File: config.mk
export PLATFORM = asap7
export DESIGN_NAME = mc_ctrl
export DESIGN_NICKNAME = d
export VERILOG_FILES = /design/src/rtl/mc_ctrl_pkg.sv /design/src/rtl/mc_ctrl_alu_dec.sv /design/src/rtl/mc_ctrl.sv
export SDC_FILE = /design/constraint.sdc
export NUM_CORES = 1
export LEC_CHECK = 0
export ABC_AREA = 1
export BUFFER_PORTS_ARGS = -buffer_cell BUFx2_ASAP7_75t_R
export CORE_UTILIZATION = 47
export CORNER = WC
export DETAILED_ROUTE_END_ITERATION = 8
export GPL_TIMING_DRIVEN = 0
export PLACE_DENSITY = 0.77
export SYNTH_ARGS = -nofsm -noshare
export SYNTH_HDL_FRONTEND = slang
export SYNTH_SLANG_ARGS = --single-unit
File: constraint.sdc
# times in ps, capacitances in fF
create_clock -name clk -period 535 [get_ports clk]
set_clock_uncertainty 10 [all_clocks]
set_input_delay 133.75 -clock clk [delete_from_list [all_inputs] [get_ports clk]]
set_output_delay 133.75 -clock clk [all_outputs]
set_load 1 [all_outputs]
File: src/rtl/mc_ctrl_pkg.sv
// mc_ctrl_pkg: shared state codes, ALU operation codes and MIPS Op/Funct constants
package mc_ctrl_pkg;

    typedef enum logic [3:0] {
        S_FETCH  = 4'd0,
        S_DECODE = 4'd1,
        S_MEMADR = 4'd2,
        S_MEMRD  = 4'd3,
        S_MEMWB  = 4'd4,
        S_MEMWR  = 4'd5,
        S_REXEC  = 4'd6,
        S_RWB    = 4'd7,
        S_IEXEC  = 4'd8,
        S_IWB    = 4'd9,
        S_BRANCH = 4'd10,
        S_JUMP   = 4'd12
    } state_t;

    localparam logic [3:0] ALU_NOP  = 4'd0;
    localparam logic [3:0] ALU_ADD  = 4'd1;
    localparam logic [3:0] ALU_SUB  = 4'd2;
    localparam logic [3:0] ALU_AND  = 4'd3;
    localparam logic [3:0] ALU_OR   = 4'd4;
    localparam logic [3:0] ALU_NOR  = 4'd5;
    localparam logic [3:0] ALU_XOR  = 4'd6;
    localparam logic [3:0] ALU_SLT  = 4'd7;
    localparam logic [3:0] ALU_SLTU = 4'd8;
    localparam logic [3:0] ALU_SLL  = 4'd9;
    localparam logic [3:0] ALU_SRL  = 4'd10;
    localparam logic [3:0] ALU_SRA  = 4'd11;
    localparam logic [3:0] ALU_LUI  = 4'd12;

    localparam logic [5:0] OP_RTYPE = 6'h00;
    localparam logic [5:0] OP_J     = 6'h02;
    localparam logic [5:0] OP_BEQ   = 6'h04;
    localparam logic [5:0] OP_BNE   = 6'h05;
    localparam logic [5:0] OP_ADDI  = 6'h08;
    localparam logic [5:0] OP_ADDIU = 6'h09;
    localparam logic [5:0] OP_SLTI  = 6'h0A;
    localparam logic [5:0] OP_ANDI  = 6'h0C;
    localparam logic [5:0] OP_ORI   = 6'h0D;
    localparam logic [5:0] OP_XORI  = 6'h0E;
    localparam logic [5:0] OP_LUI   = 6'h0F;
    localparam logic [5:0] OP_LW    = 6'h23;
    localparam logic [5:0] OP_SW    = 6'h2B;

    localparam logic [5:0] FN_SLL  = 6'h00;
    localparam logic [5:0] FN_SRL  = 6'h02;
    localparam logic [5:0] FN_SRA  = 6'h03;
    localparam logic [5:0] FN_ADD  = 6'h20;
    localparam logic [5:0] FN_ADDU = 6'h21;
    localparam logic [5:0] FN_SUB  = 6'h22;
    localparam logic [5:0] FN_SUBU = 6'h23;
    localparam logic [5:0] FN_AND  = 6'h24;
    localparam logic [5:0] FN_OR   = 6'h25;
    localparam logic [5:0] FN_XOR  = 6'h26;
    localparam logic [5:0] FN_NOR  = 6'h27;
    localparam logic [5:0] FN_SLT  = 6'h2A;
    localparam logic [5:0] FN_SLTU = 6'h2B;

endpackage

File: src/rtl/mc_ctrl_alu_dec.sv
// mc_ctrl_alu_dec: combinational Op/Funct decoder giving ALU op, extension mode, shift flag and legality
module mc_ctrl_alu_dec
    import mc_ctrl_pkg::*;
(
    input  logic [5:0] Op,
    input  logic [5:0] Funct,
    output logic [3:0] aluop,
    output logic       extop,
    output logic       is_shift,
    output logic       legal
);

    always_comb begin
        aluop    = ALU_NOP;
        extop    = 1'b0;
        is_shift = 1'b0;
        legal    = 1'b1;
        case (Op)
            OP_RTYPE: case (Funct)
                FN_ADD, FN_ADDU: aluop = ALU_ADD;
                FN_SUB, FN_SUBU: aluop = ALU_SUB;
                FN_AND:          aluop = ALU_AND;
                FN_OR:           aluop = ALU_OR;
                FN_XOR:          aluop = ALU_XOR;
                FN_NOR:          aluop = ALU_NOR;
                FN_SLT:          aluop = ALU_SLT;
                FN_SLTU:         aluop = ALU_SLTU;
                FN_SLL: begin aluop = ALU_SLL; is_shift = 1'b1; end
                FN_SRL: begin aluop = ALU_SRL; is_shift = 1'b1; end
                FN_SRA: begin aluop = ALU_SRA; is_shift = 1'b1; end
                default:         legal = 1'b0;
            endcase
            OP_ADDI, OP_ADDIU, OP_LW, OP_SW: begin aluop = ALU_ADD; extop = 1'b1; end
            OP_SLTI:          begin aluop = ALU_SLT; extop = 1'b1; end
            OP_BEQ, OP_BNE:   begin aluop = ALU_SUB; extop = 1'b1; end
            OP_ANDI:          aluop = ALU_AND;
            OP_ORI:           aluop = ALU_OR;
            OP_XORI:          aluop = ALU_XOR;
            OP_LUI:           aluop = ALU_LUI;
            OP_J:             aluop = ALU_NOP;
            default:          legal = 1'b0;
        endcase
    end

endmodule

File: src/rtl/mc_ctrl.sv
// mc_ctrl: multicycle MIPS control FSM sequencing fetch/decode/execute/memory/writeback
module mc_ctrl
    import mc_ctrl_pkg::*;
(
    input  logic       clk,
    input  logic       rstn,
    input  logic [5:0] Op,
    input  logic [5:0] Funct,
    input  logic       Zero,
    output logic       PCWrite,
    output logic       IRWrite,
    output logic       IorD,
    output logic       MemRead,
    output logic       MemWrite,
    output logic       RegWrite,
    output logic [1:0] RegDst,
    output logic [1:0] WDSel,
    output logic [1:0] ALUSrcA,
    output logic [1:0] ALUSrcB,
    output logic       EXTOp,
    output logic [1:0] PCSource,
    output logic [3:0] ALUOp,
    output logic       Illegal,
    output logic [3:0] State
);

    state_t     state, state_nx;
    logic [3:0] dec_aluop;
    logic       dec_ext, dec_shift, dec_legal;

    mc_ctrl_alu_dec alu_dec (
        .Op       (Op),
        .Funct    (Funct),
        .aluop    (dec_aluop),
        .extop    (dec_ext),
        .is_shift (dec_shift),
        .legal    (dec_legal)
    );

    always_ff @(posedge clk or negedge rstn)
        if (!rstn) state <= S_FETCH;
        else       state <= state_nx;

    assign State = state;

    always_comb begin
        state_nx = S_FETCH;
        PCWrite  = 1'b0;
        IRWrite  = 1'b0;
        IorD     = 1'b0;
        MemRead  = 1'b0;
        MemWrite = 1'b0;
        RegWrite = 1'b0;
        RegDst   = 2'd0;
        WDSel    = 2'd0;
        ALUSrcA  = 2'd0;
        ALUSrcB  = 2'd0;
        EXTOp    = 1'b0;
        PCSource = 2'd0;
        ALUOp    = ALU_NOP;
        Illegal  = 1'b0;
        case (state)
            S_FETCH: begin
                MemRead  = 1'b1;
                IRWrite  = 1'b1;
                PCWrite  = 1'b1;
                ALUSrcB  = 2'd1;
                ALUOp    = ALU_ADD;
                state_nx = S_DECODE;
            end
            S_DECODE: begin
                ALUSrcB  = 2'd3;
                EXTOp    = 1'b1;
                ALUOp    = ALU_ADD;
                Illegal  = ~dec_legal;
                state_nx = !dec_legal                  ? S_FETCH  :
                           (Op == OP_LW || Op == OP_SW)  ? S_MEMADR :
                           (Op == OP_RTYPE)              ? S_REXEC  :
                           (Op == OP_BEQ || Op == OP_BNE) ? S_BRANCH :
                           (Op == OP_J)                  ? S_JUMP   : S_IEXEC;
            end
            S_MEMADR: begin
                ALUSrcA  = 2'd1;
                ALUSrcB  = 2'd2;
                EXTOp    = 1'b1;
                ALUOp    = ALU_ADD;
                state_nx = (Op == OP_LW) ? S_MEMRD : S_MEMWR;
            end
            S_MEMRD: begin
                MemRead  = 1'b1;
                IorD     = 1'b1;
                state_nx = S_MEMWB;
            end
            S_MEMWB: begin
                RegWrite = 1'b1;
                WDSel    = 2'd1;
            end
            S_MEMWR: begin
                MemWrite = 1'b1;
                IorD     = 1'b1;
            end
            S_REXEC: begin
                ALUSrcA  = dec_shift ? 2'd2 : 2'd1;
                ALUOp    = dec_aluop;
                state_nx = S_RWB;
            end
            S_RWB: begin
                RegWrite = 1'b1;
                RegDst   = 2'd1;
            end
            S_IEXEC: begin
                ALUSrcA  = 2'd1;
                ALUSrcB  = 2'd2;
                EXTOp    = dec_ext;
                ALUOp    = dec_aluop;
                state_nx = S_IWB;
            end
            S_IWB: RegWrite = 1'b1;
            S_BRANCH: begin
                ALUSrcA  = 2'd1;
                ALUOp    = ALU_SUB;
                PCSource = 2'd1;
                PCWrite  = (Op == OP_BNE) ? ~Zero : Zero;
            end
            S_JUMP: begin
                PCWrite  = 1'b1;
                PCSource = 2'd2;
            end
            default: state_nx = S_FETCH;
        endcase
    end

endmodule

==> impl_results.md, run 1 <==
* Area grow syn2layout at 42.8%
* Synth warn at 1
* Max_slew headroom at 73.5%
* Mean post-synth cell area at 0.106 um^2
* Cell Pwr Density at 3660 mW/mm^2
* Yosys top cell area share at 10.2%
* CTS buffer count at 3
* Design Area, Final at 22.0 um^2
* P_leak at 292 nW
* Post-Route WL at 317 um
* Ant. Diodes at 0
* Largest delay contributor family on the critical path: simple AND/OR/NAND/NOR gates
* Worst Path Arrival at 384 ps
* Fin cells at 251
* Post-DP HPWL at 273 um
* Cell taking the most area after synthesis: NOR2x1
* Clock Power Share at 8.7%
* Count leader, synth: NOR2x1
* Count of final setup violators at 0
* Worst-path cell chain: BUFx3 > NOR2x2 > INVx3 > OR3x2 > AOI21x1 > NOR2x2 > AND2x4 > BUFx2
* Sequential fraction of the synthesis area at 9.86%
* Sink Count at 4
* Number of DRC markers in iteration 0 at 5
* First-pass GRT wire length at 516 um
* CTS tree: done
* Maxcap violations at 0
* Worst skew pair latency at 50 ps
* Distinct cells, synth at 30
* Crit path max fanout at 5
* Pin count of the biggest net entering global routing at 10
* Post-CTS Hold Buffers at 0
* Max H-tree Level at 1
* CP required at 391 ps
* Clk buf depth at 2
* Status: complete, no violations
* Sequential Power Share at 11.0%
* Post-layout min period at 527 ps
* Cell Int Power at 0.0432 mW
* Vias in the first global route at 1301
* Finished Core Util at 71.8%
* Fin. max-slew vios at 0
* Fin crit share at 98.6%
* Max reg flops at 4
* Via density at 5.49
* Measured slew at the worst slew-check pin at 84.7 ps
* Most frequent cells after synthesis: NOR2x1, NAND2x1, INVx2
* Starting Density at 50.2%
* GP Congestion at 0.491
* Post-synthesis register bit count at 4
* Area after DPL at 19.5 um^2
* Pre-antenna DRT Iters at 4
* Sw Share at 45.9%
* Design Power at 0.0805 mW
* Placed cell count at 227
* Post-Syn Instances at 145
* Switching pwr at 0.0370 mW
* Worst setup SP type: input port
* Cell area after synthesis at 15.4 um^2
* Largest cells by area after synthesis: NOR2x1, DFFASRHQNx1, NAND2x1
* WP buf/inv at 3
* Crit-path most repeated cell: NOR2x2
* # port buffers at 38
* Detailed-route DRC error count at 0
* Core Region at 30.6 um^2
* Final Hold Viols at 0
* Share of cells above drive strength 1 at 55.9%
* Register clock-pin slew on the reported worst setup and hold paths at 15 ps
* Drt wl/cell at 1.26 um
* Clk root buf: BUFx2
* DIE HEIGHT at 7.72 um
* Post-synth ARST share at 100%
* CP max stage delay at 67 ps
* Peak supply drop at 2.48 mV
* Maximum clock rate at 1.90 GHz
* DRT antenna net count at 0
* DIE AREA at 59.6 um^2
* Total track usage at 6.37%
* Chip width at 7.72 um
* Ports at 41
* GRT overflow at 0
* Via count at 1379
* Slowest CP cell: OR3x2
* Filler cells at 184
* Rows at 20
* Worst Setup End Kind: primary output
* Worst hold path class: in -> async
* Critical path class: in -> out
* Gate power share at 80.4%
* Main synth FF type: DFFASRHQNx1
* Nets@finish at 228
[worst register-to-register path, delay by kind of cell (launching register included)]
kind	cells	stage delay (ps)
compound gates	2	52
simple gates	2	130
flops	1	112
buf+inv	1	20
[path summary, 6_finish.rpt]
kind                       startpoint        to  slack (ps)  cells past startpoint
max in group asynchronous        rstn  State[0]         434                      1
setup reg to reg             State[2]  State[2]         180                      5
hold / removal                   rstn  State[2]          66                      1
min in group clk             State[0]  State[0]         125                      2
hold reg to reg              State[0]  State[0]         125                      2
setup / recovery                Op[4]   Illegal           8                      8
[metal layers]
| metal | vias to the layer above | track usage (%) | routed length, um |
|---|---|---|---|
| M1 | 586 | - | - |
| M2 | 708 | 13.1 | 108 |
| M3 | 69 | 13.9 | 166 |
| M4 | 16 | 1.54 | 29 |
| M5 | 0 | 2.29 | 12 |
| M6 | 0 | 0 | 0 |
| M7 | - | 0 | 0 |
[cells in the final DEF, fill, tap and decap left out, types with 2 or more instances in the layout]
cell type    count
INVx2            9
NAND2x1         10
AND2x4           2
TIELOx1          2
NOR2x1          17
NOR2x2           7
NAND3x1          4
AND3x1           8
OR3x1            7
XOR2x2           2
AO21x1           9
INVx1            9
NAND2x2         10
TIEHIx1          4
NOR3x1           2
AND2x2           7
OA21x2           3
DFFASRHQNx1      4
OAI21x1          8
AOI21x1          8
BUFx3            9
INVx3            6
BUFx4f           3
BUFx2           53
[cell families (layout without fill, tap and decap cells)]
kind of cell | count (synthesis) | count (layout) | share of synthesized area, %
compound gates | 29 | 29 | 20.2
buf+inv | 28 | 90 | 10.8
simple gates | 80 | 80 | 56.5
xor+xnor | 2 | 2 | 2.09
flops | 4 | 4 | 9.86
other cells | 2 | 6 | 0.569
[power by group through the flow]
stage,registers (mW),clock network [mW],logic (mW)
final,0.00882,0.00699,0.0647
after CTS,0.00907,0.00700,0.0617
after floorplan,0.00907,0,0.0415
after detailed placement,0.00915,0,0.0602
after global routing,0.00895,0.00724,0.0686
after global placement,0.00914,0,0.0597
[metrics by stage]
stage / setup WS [ps] / TNS, ps / hold slack, ps
5_1_grt: -1.50 / -1.50 / 65.7
2_1_floorplan: 66.1 / 0 / 95.5
6_report: 7.56 / 0 / 66.0
3_3_place_gp: -15.4 / -27.2 / 120
3_5_place_dp: -16.3 / -37.2 / 120
4_1_cts: -8.24 / -18.2 / 66.2
[what timing repair did]
item	CTS	global route
pin swaps	5	15
gates resized for setup	3	21
endpoints found under the setup margin	7	8
setup buffers	5	16
endpoints found under the hold margin	0	0
[final cells by class]
class	count	area (um^2)	area share, %
multi-input combinational	111	12.5	57.0
timing repair buffer	59	4.56	20.8
sequential	4	1.52	6.90
inverter	24	1.36	6.17
tap	40	1.17	5.31
buffer	4	0.365	1.66
tie	6	0.262	1.19
clock buffer	3	0.219	0.995
No activity file was read; power rests on OpenSTA's default activity.
==> run 2, diff against run 1 <==
--- a/config.mk
+++ b/config.mk
@@ -7,11 +7,10 @@
 export LEC_CHECK = 0
 export ABC_AREA = 1
 export BUFFER_PORTS_ARGS = -buffer_cell BUFx2_ASAP7_75t_R
-export CORE_UTILIZATION = 47
+export CORE_UTILIZATION = 38
 export CORNER = WC
 export DETAILED_ROUTE_END_ITERATION = 8
 export GPL_TIMING_DRIVEN = 0
-export PLACE_DENSITY = 0.77
 export SYNTH_ARGS = -nofsm -noshare
 export SYNTH_HDL_FRONTEND = slang
 export SYNTH_SLANG_ARGS = --single-unit
==> impl_results.md, run 2 (synthesized netlist as in run 1, its figures left out) <==
* Status: complete, no violations
* GRT overflow at 0 (unchanged)
* Cell Pwr Density at 3680 mW/mm^2 (+0.35%)
* Ant. Diodes at 0 (unchanged)
* Ports at 41 (unchanged)
* Fin cells at 255 (+1.6%)
* Crit path max fanout at 5 (unchanged)
* Pre-CTS setup slack at -18.5 ps (-2.17 ps)
* Max H-tree Level at 1 (unchanged)
* Post-layout min period at 529 ps (+1.23 ps)
* Cell Int Power at 0.0448 mW (+3.7%)
* Sink Count at 4 (unchanged)
* Peak supply drop at 1.12 mV (-55%)
* Switching pwr at 0.0377 mW (+2.0%)
* Setup total negative slack at 0 ps (unchanged)
* Critical path class: in -> out
* Rows at 23 (+15%)
* CTS buffer count at 3 (unchanged)
* Fin. max-slew vios at 0 (unchanged)
* Worst setup SP type: input port
* DIE HEIGHT at 8.36 um (+8.3%)
* Sw Share at 45.5% (-0.40 points)
* Worst skew pair latency at 49 ps (about the same)
* Commonest cells after routing, fill and taps aside: BUFx2, NOR2x1, BUFx3
* M3 WL post-DR at 175 um (+5.4%)
* Post-CTS Hold Buffers at 0 (unchanged)
* Gate power share at 80.6% (+0.2 points)
* GP Congestion at 0.483 (-1.7%)
* Starting Density at 39.2% (-11 points)
* RSZ-0062 raised after global routing: true
* Via count at 1336 (-3.1%)
* Number of DRC markers in iteration 0 at 4 (-1)
* Filler cells at 239 (+30%)
* DRT antenna net count at 0 (unchanged)
* Post-Route WL at 341 um (+7.6%)
* Drt wl/cell at 1.34 um (+5.9%)
* DIE AREA at 69.9 um^2 (+17%)
* Clk buf depth at 2 (unchanged)
* Via density at 5.24 (-4.6%)
* Clk root buf: BUFx2
* Vias in the first global route at 1387 (+6.6%)
* Clock Power Share at 8.3% (-0.4 points)
* Worst Path Arrival at 385 ps (about the same)
* Multi-input gate area at 12.8 um^2 (+2.0%)
* CTS tree: done
* Total track usage at 6.34% (-0.030 points)
* Final Hold Viols at 0 (unchanged)
* # port buffers at 38 (unchanged)
* Fin crit share at 98.8% (+0.23 points)
* Area grow syn2layout at 46.5%
* Pin count of the biggest net entering global routing at 10 (unchanged)
* Post-DP HPWL at 295 um (+8.0%)
* Worst Setup End Kind: primary output
* Nets@finish at 226 (-0.88%)
* Wl on M2 at 124 um (+15%)
* Placed cell count at 233 (+2.6%)
* Count of final setup violators at 0 (unchanged)
* DR WL M4 at 29 um (unchanged)
* Most common cell after layout, fill and taps aside: BUFx2
* Worst hold path class: in -> async
* Measured slew at the worst slew-check pin at 95.1 ps (+10.4 ps)
* Max_slew headroom at 70.3% (-3.3 points)
* Maximum clock rate at 1.89 GHz (-0.23%)
* Share of cells above drive strength 1 at 56.9% (+1.0 points)
* Chip width at 8.36 um (+8.3%)
* Register Area at 1.52 um^2 (unchanged)
* P_leak at 303 nW (+3.9%)
* CP required at 391 ps (about the same)
* Final WS setup at 6.32 ps (-1.23 ps)
* Detailed-route DRC error count at 0 (unchanged)
* Maxcap violations at 0 (unchanged)
* Max reg flops at 4 (unchanged)
* First-pass GRT wire length at 576 um (+12%)
* Core Region at 39.2 um^2 (+28%)
* Register clock-pin slew on the reported worst setup and hold paths at 14 ps (about the same)
* Sequential Power Share at 11.0% (about the same)
* Pre-antenna DRT Iters at 2 (-2)
-- run 2: through the flow --
stage          cell area, um^2  util, %  hold WS, ps  power (mW)
6_report                  22.5     57.5         66.5      0.0829
5_1_grt                   22.5     57.5         66.7      0.0866
4_1_cts                   21.5     54.9         66.4      0.0811
3_3_place_gp              19.7     50.1          119      0.0693
3_5_place_dp              19.7     50.1          120      0.0697
2_1_floorplan             15.6        -         95.5      0.0506
-- run 2: routing by layer --
| layer | share of wire [%] | global-route usage (%) | vias up |
|---|---|---|---|
| M1 | - | - | 582 |
| M6 | 0 | 0 | 0 |
| M4 | 8.5 | 2.48 | 17 |
| M5 | 3.5 | 1.91 | 0 |
| M7 | 0 | 0 | - |
| M2 | 36 | 12.9 | 678 |
| M3 | 51 | 13.5 | 59 |
-- run 2: worst paths after layout --
kind	slack (ps)	depth (start not counted)	end	startpoint
worst max-delay path	6	8	ALUOp[0]	Funct[1]
max in group asynchronous	434	1	State[2]	rstn
worst max register to register	185	6	State[2]	State[1]
min in group clk	124	2	State[0]	State[0]
worst min-delay path	67	1	State[1]	rstn
worst min register to register	124	2	State[0]	State[0]
-- run 2: cell type report --
| class | count | area share [%] |
|---|---|---|
| multi-input combinational | 111 | 56.7 |
| tie | 6 | 1.16 |
| sequential | 4 | 6.73 |
| clock buffer | 3 | 0.970 |
| buffer | 4 | 1.62 |
| inverter | 24 | 6.27 |
| tap | 46 | 5.95 |
| timing repair buffer | 57 | 20.6 |
-- run 2: worst max-delay path, stage by stage --
cell     delay, ps
BUFx2           40
INVx2           28
NAND2x1         17
OR3x1           63
NAND3x2         31
AOI21x1         21
OAI21x1         21
BUFx3           28
-- run 2: power by group through the flow --
stage | sequential (mW) | combinational (mW) | clock (mW)
CTS | 0.00902 | 0.0652 | 0.00693
floorplan | 0.00907 | 0.0415 | 0
global route | 0.00921 | 0.0703 | 0.00709
finish | 0.00915 | 0.0668 | 0.00688
detailed placement | 0.00922 | 0.0605 | 0
global placement | 0.00922 | 0.0600 | 0
-- run 2: repair_timing --
| item | in CTS | in global routing |
|---|---|---|
| pin swaps | 14 | 21 |
| setup buffers | 16 | 3 |
| setup endpoints to repair | 7 | 8 |
| gates resized for setup | 13 | 23 |
==> run 3, diff against run 2 <==
--- a/config.mk
+++ b/config.mk
@@ -5,8 +5,10 @@
 export SDC_FILE = /design/constraint.sdc
 export NUM_CORES = 1
 export LEC_CHECK = 0
-export ABC_AREA = 1
+export ABC_AREA = 0
 export BUFFER_PORTS_ARGS = -buffer_cell BUFx2_ASAP7_75t_R
+export CAP_MARGIN = 30
+export CORE_MARGIN = 1
 export CORE_UTILIZATION = 38
 export CORNER = WC
 export DETAILED_ROUTE_END_ITERATION = 8
==> impl_results.md, run 3 <==
* Critical Path Source: Op[3]
* CP max stage delay at 57 ps (-6 ps)
* Worst skew pair latency at 50 ps (about the same)
* Area after DPL at 18.3 um^2 (-7.1%)
* Reg2Reg Depth at 6 (unchanged)
* Max H-tree Level at 1 (unchanged)
* Core Region at 35.9 um^2 (-8.4%)
* Number of DRC markers in iteration 0 at 34 (+30)
* GP Congestion at 0.472 (-2.2%)
* Largest cells by area after synthesis: DFFASRHQNx1, AO21x1, AND3x1
* Main synth FF type: DFFASRHQNx1
* Detailed-route DRC error count at 0 (unchanged)
* Post-layout min period at 557 ps (+28.5 ps)
* Cell Int Power at 0.0439 mW (-2.0%)
* Worst setup SP type: input port
* Rows at 22 (-4.3%)
* Max_slew headroom at 74.7% (+4.4 points)
* Share of cells above drive strength 1 at 49.5% (-7.5 points)
* Distinct cells, synth at 31 (+3.3%)
* Crit path max fanout at 4 (-1)
* P_leak at 282 nW (-7.0%)
* Most common cell after layout, fill and taps aside: BUFx2
* CTS buffer count at 3 (unchanged)
* Critical path class: in -> out
* Worst Setup End Kind: primary output
* DRT antenna net count at 0 (unchanged)
* Worst setup path endpoint: ALUOp[0]
* R2R Setup Slk at 159 ps (-26 ps)
* Sequential fraction of the synthesis area at 10.7% (+0.83 points)
* First-pass GRT wire length at 591 um (+2.6%)
* Clk root buf: BUFx2
* Nets@finish at 209 (-7.5%)
* Mean post-synth cell area at 0.0992 um^2 (-6.5%)
* Worst Path Arrival at 413 ps (+28 ps)
* Most frequent cells after synthesis: AO21x1, INVx1, AND3x1
* Chip width at 8.11 um (-3.0%)
* Xor and xnor area share after synthesis at 2.36% (+0.28 points)
* Final WS setup at -22.2 ps (-28.5 ps)
* Pin count of the biggest net entering global routing at 11 (+1)
* Largest family of logic cells by synthesized area: simple AND/OR/NAND/NOR gates
* Cell taking the most area after synthesis: DFFASRHQNx1
* Peak supply drop at 0.852 mV (-24%)
* GRT overflow at 0 (unchanged)
* Area grow syn2layout at 40.0%
* Commonest cells after routing, fill and taps aside: BUFx2, AO21x1, AND3x1
* Count leader, synth: AO21x1
* CTS tree: done
* Setup total negative slack at -110 ps (-110 ps)
* Pre-CTS setup slack at -74.9 ps (-56.4 ps)
* Total track usage at 6.77% (+0.43 points)
* Drt wl/cell at 1.51 um (+13%)
* Post-DP HPWL at 290 um (-1.6%)
* CP required at 391 ps (about the same)
* Pre-antenna DRT Iters at 2 (unchanged)
* R2R Path Start: State[1]
* Largest delay contributor family on the critical path: simple AND/OR/NAND/NOR gates
* Clk buf depth at 2 (unchanged)
* Clock Power Share at 9.4% (+1.1 points)
* Ports at 41 (unchanged)
* Via density at 6.13 (+17%)
* Design Area, Final at 19.9 um^2 (-12%)
* Maxcap violations at 0 (unchanged)
* Failing checks: setup timing
* Post-synth ARST share at 100% (unchanged)
* CP Depth at 8 (unchanged)
* Status: finished with violations
* Fin crit share at 104% (+5.3 points)
* Ant. Diodes at 0 (unchanged)
* Post-Syn Instances at 143 (-1.4%)
* Via count at 1447 (+8.3%)
* Final Hold Viols at 0 (unchanged)
* Cell Pwr Density at 3780 mW/mm^2 (+2.9%)
* Starting Density at 39.5% (+0.28 points)
* Sequential Power Share at 12.4% (+1.4 points)
* Reg2Reg Capture Point: State[2]
* Synth warn at 1 (unchanged)
* Vias in the first global route at 1388 (+0.072%)
* Worst hold path class: in -> async
* Fin. max-slew vios at 0 (unchanged)
* Max reg flops at 4 (unchanged)
* Slowest CP cell: OR4x1
* Yosys top cell area share at 10.7% (+0.45 points)
* Worst Hold Slack at 66.0 ps (-0.474 ps)
* Count of final setup violators at 8 (+8)
* Sink Count at 4 (unchanged)
* Gate power share at 78.2% (-2.4 points)
* WP buf/inv at 3 (unchanged)
* Post-synthesis register bit count at 4 (unchanged)
* Worst-path cell chain: BUFx12f > OR4x1 > OR3x1 > BUFx6f > OR2x2 > OAI21x1 > AO32x1 > BUFx3
* Maximum clock rate at 1.79 GHz (-5.1%)
* DIE HEIGHT at 8.11 um (-3.0%)
* Post-Route WL at 356 um (+4.4%)
* # port buffers at 36 (-5.3%)
* Compound-Gate Fraction of Synth Area at 24.9% (+4.7 points)
* Switching pwr at 0.0309 mW (-18%)
* DIE AREA at 65.8 um^2 (-5.9%)
* Sw Share at 41.2% (-4.4 points)
* Adder-Cell Fraction of Synth Area at 1.85% (+1.8 points)
* RSZ-0062 raised after global routing: true
* Measured slew at the worst slew-check pin at 81.1 ps (-14.1 ps)
* Register clock-pin slew on the reported worst setup and hold paths at 14 ps (about the same)
* Cell area after synthesis at 14.2 um^2 (-7.8%)
* Simple-Gate Fraction of Synth Area at 44.8% (-12 points)
run 3: through the flow:
step                      util [%]  power (mW)  instances
final                         55.3      0.0751        236
after global routing          55.3      0.0791        236
after CTS                     54.7      0.0753        234
after detailed placement      50.9      0.0683        227
after global placement        50.9      0.0682        227
after floorplan                  -      0.0503        147
run 3: layout make-up:
class	instances	area (um^2)
Sequential cell	4	1.52
Inverter	16	0.787
Tie cell	6	0.262
Clock buffer	3	0.219
Buffer	11	1.18
Tap cell	44	1.28
Fill cell	225	16.1
Timing Repair Buffer	45	4.07
Multi-Input combinational cell	107	10.5
run 3: power groups by stage:
stage	Combinational [mW]	Sequential, mW	Clock (mW)
2_1_floorplan	0.0412	0.00906	0
3_3_place_gp	0.0588	0.00933	0
3_5_place_dp	0.0590	0.00934	0
4_1_cts	0.0590	0.00929	0.00708
5_1_grt	0.0620	0.00955	0.00757
6_report	0.0588	0.00932	0.00703
run 3: how the worst min path moves through the flow:
stage / depth (start not counted) / endpoint / startpoint / slack, ps
6_report: 1 / State[2] / rstn / 66
5_1_grt: 1 / State[2] / rstn / 64
4_1_cts: 1 / State[2] / rstn / 66
3_5_place_dp: 1 / State[2] / rstn / 120
3_3_place_gp: 1 / State[2] / rstn / 119
2_1_floorplan: 0 / State[0] / rstn / 96
run 3: worst register-to-register path, stage by stage, from the launching register on:
cell and delay, ps:
DFFASRHQNx1 83, BUFx6f 37, NAND2x1 25, OR3x1 68, OR5x1 77, INVx1 15
AO21x1 28
run 3: cells by family after synthesis:
logic type | Yosys count
adders and majority gates | 2
other | 2
buffers and inverters | 30
AOI/OAI and AO/OA | 34
xor gates and xnor gates | 2
DFF | 4
and+or+nand+nor | 69
run 3: repair_timing:
action                     CTS  global route
hold buffers                 0             0
pin swaps                   12             3
setup endpoints to repair    9            10
setup buffers                7             2
gates resized for setup     26             2
gates cloned                 0             0
run 3: metal layers:
metal | wire [um] | GRT usage (%) | vias to the layer above
M4 | 30 | 2.25 | 19
M6 | 0 | 0 | 0
M5 | 16 | 2.23 | 0
M1 | - | - | 592
M3 | 169 | 13.1 | 86
M2 | 139 | 15.4 | 750
M7 | 0 | 0 | -
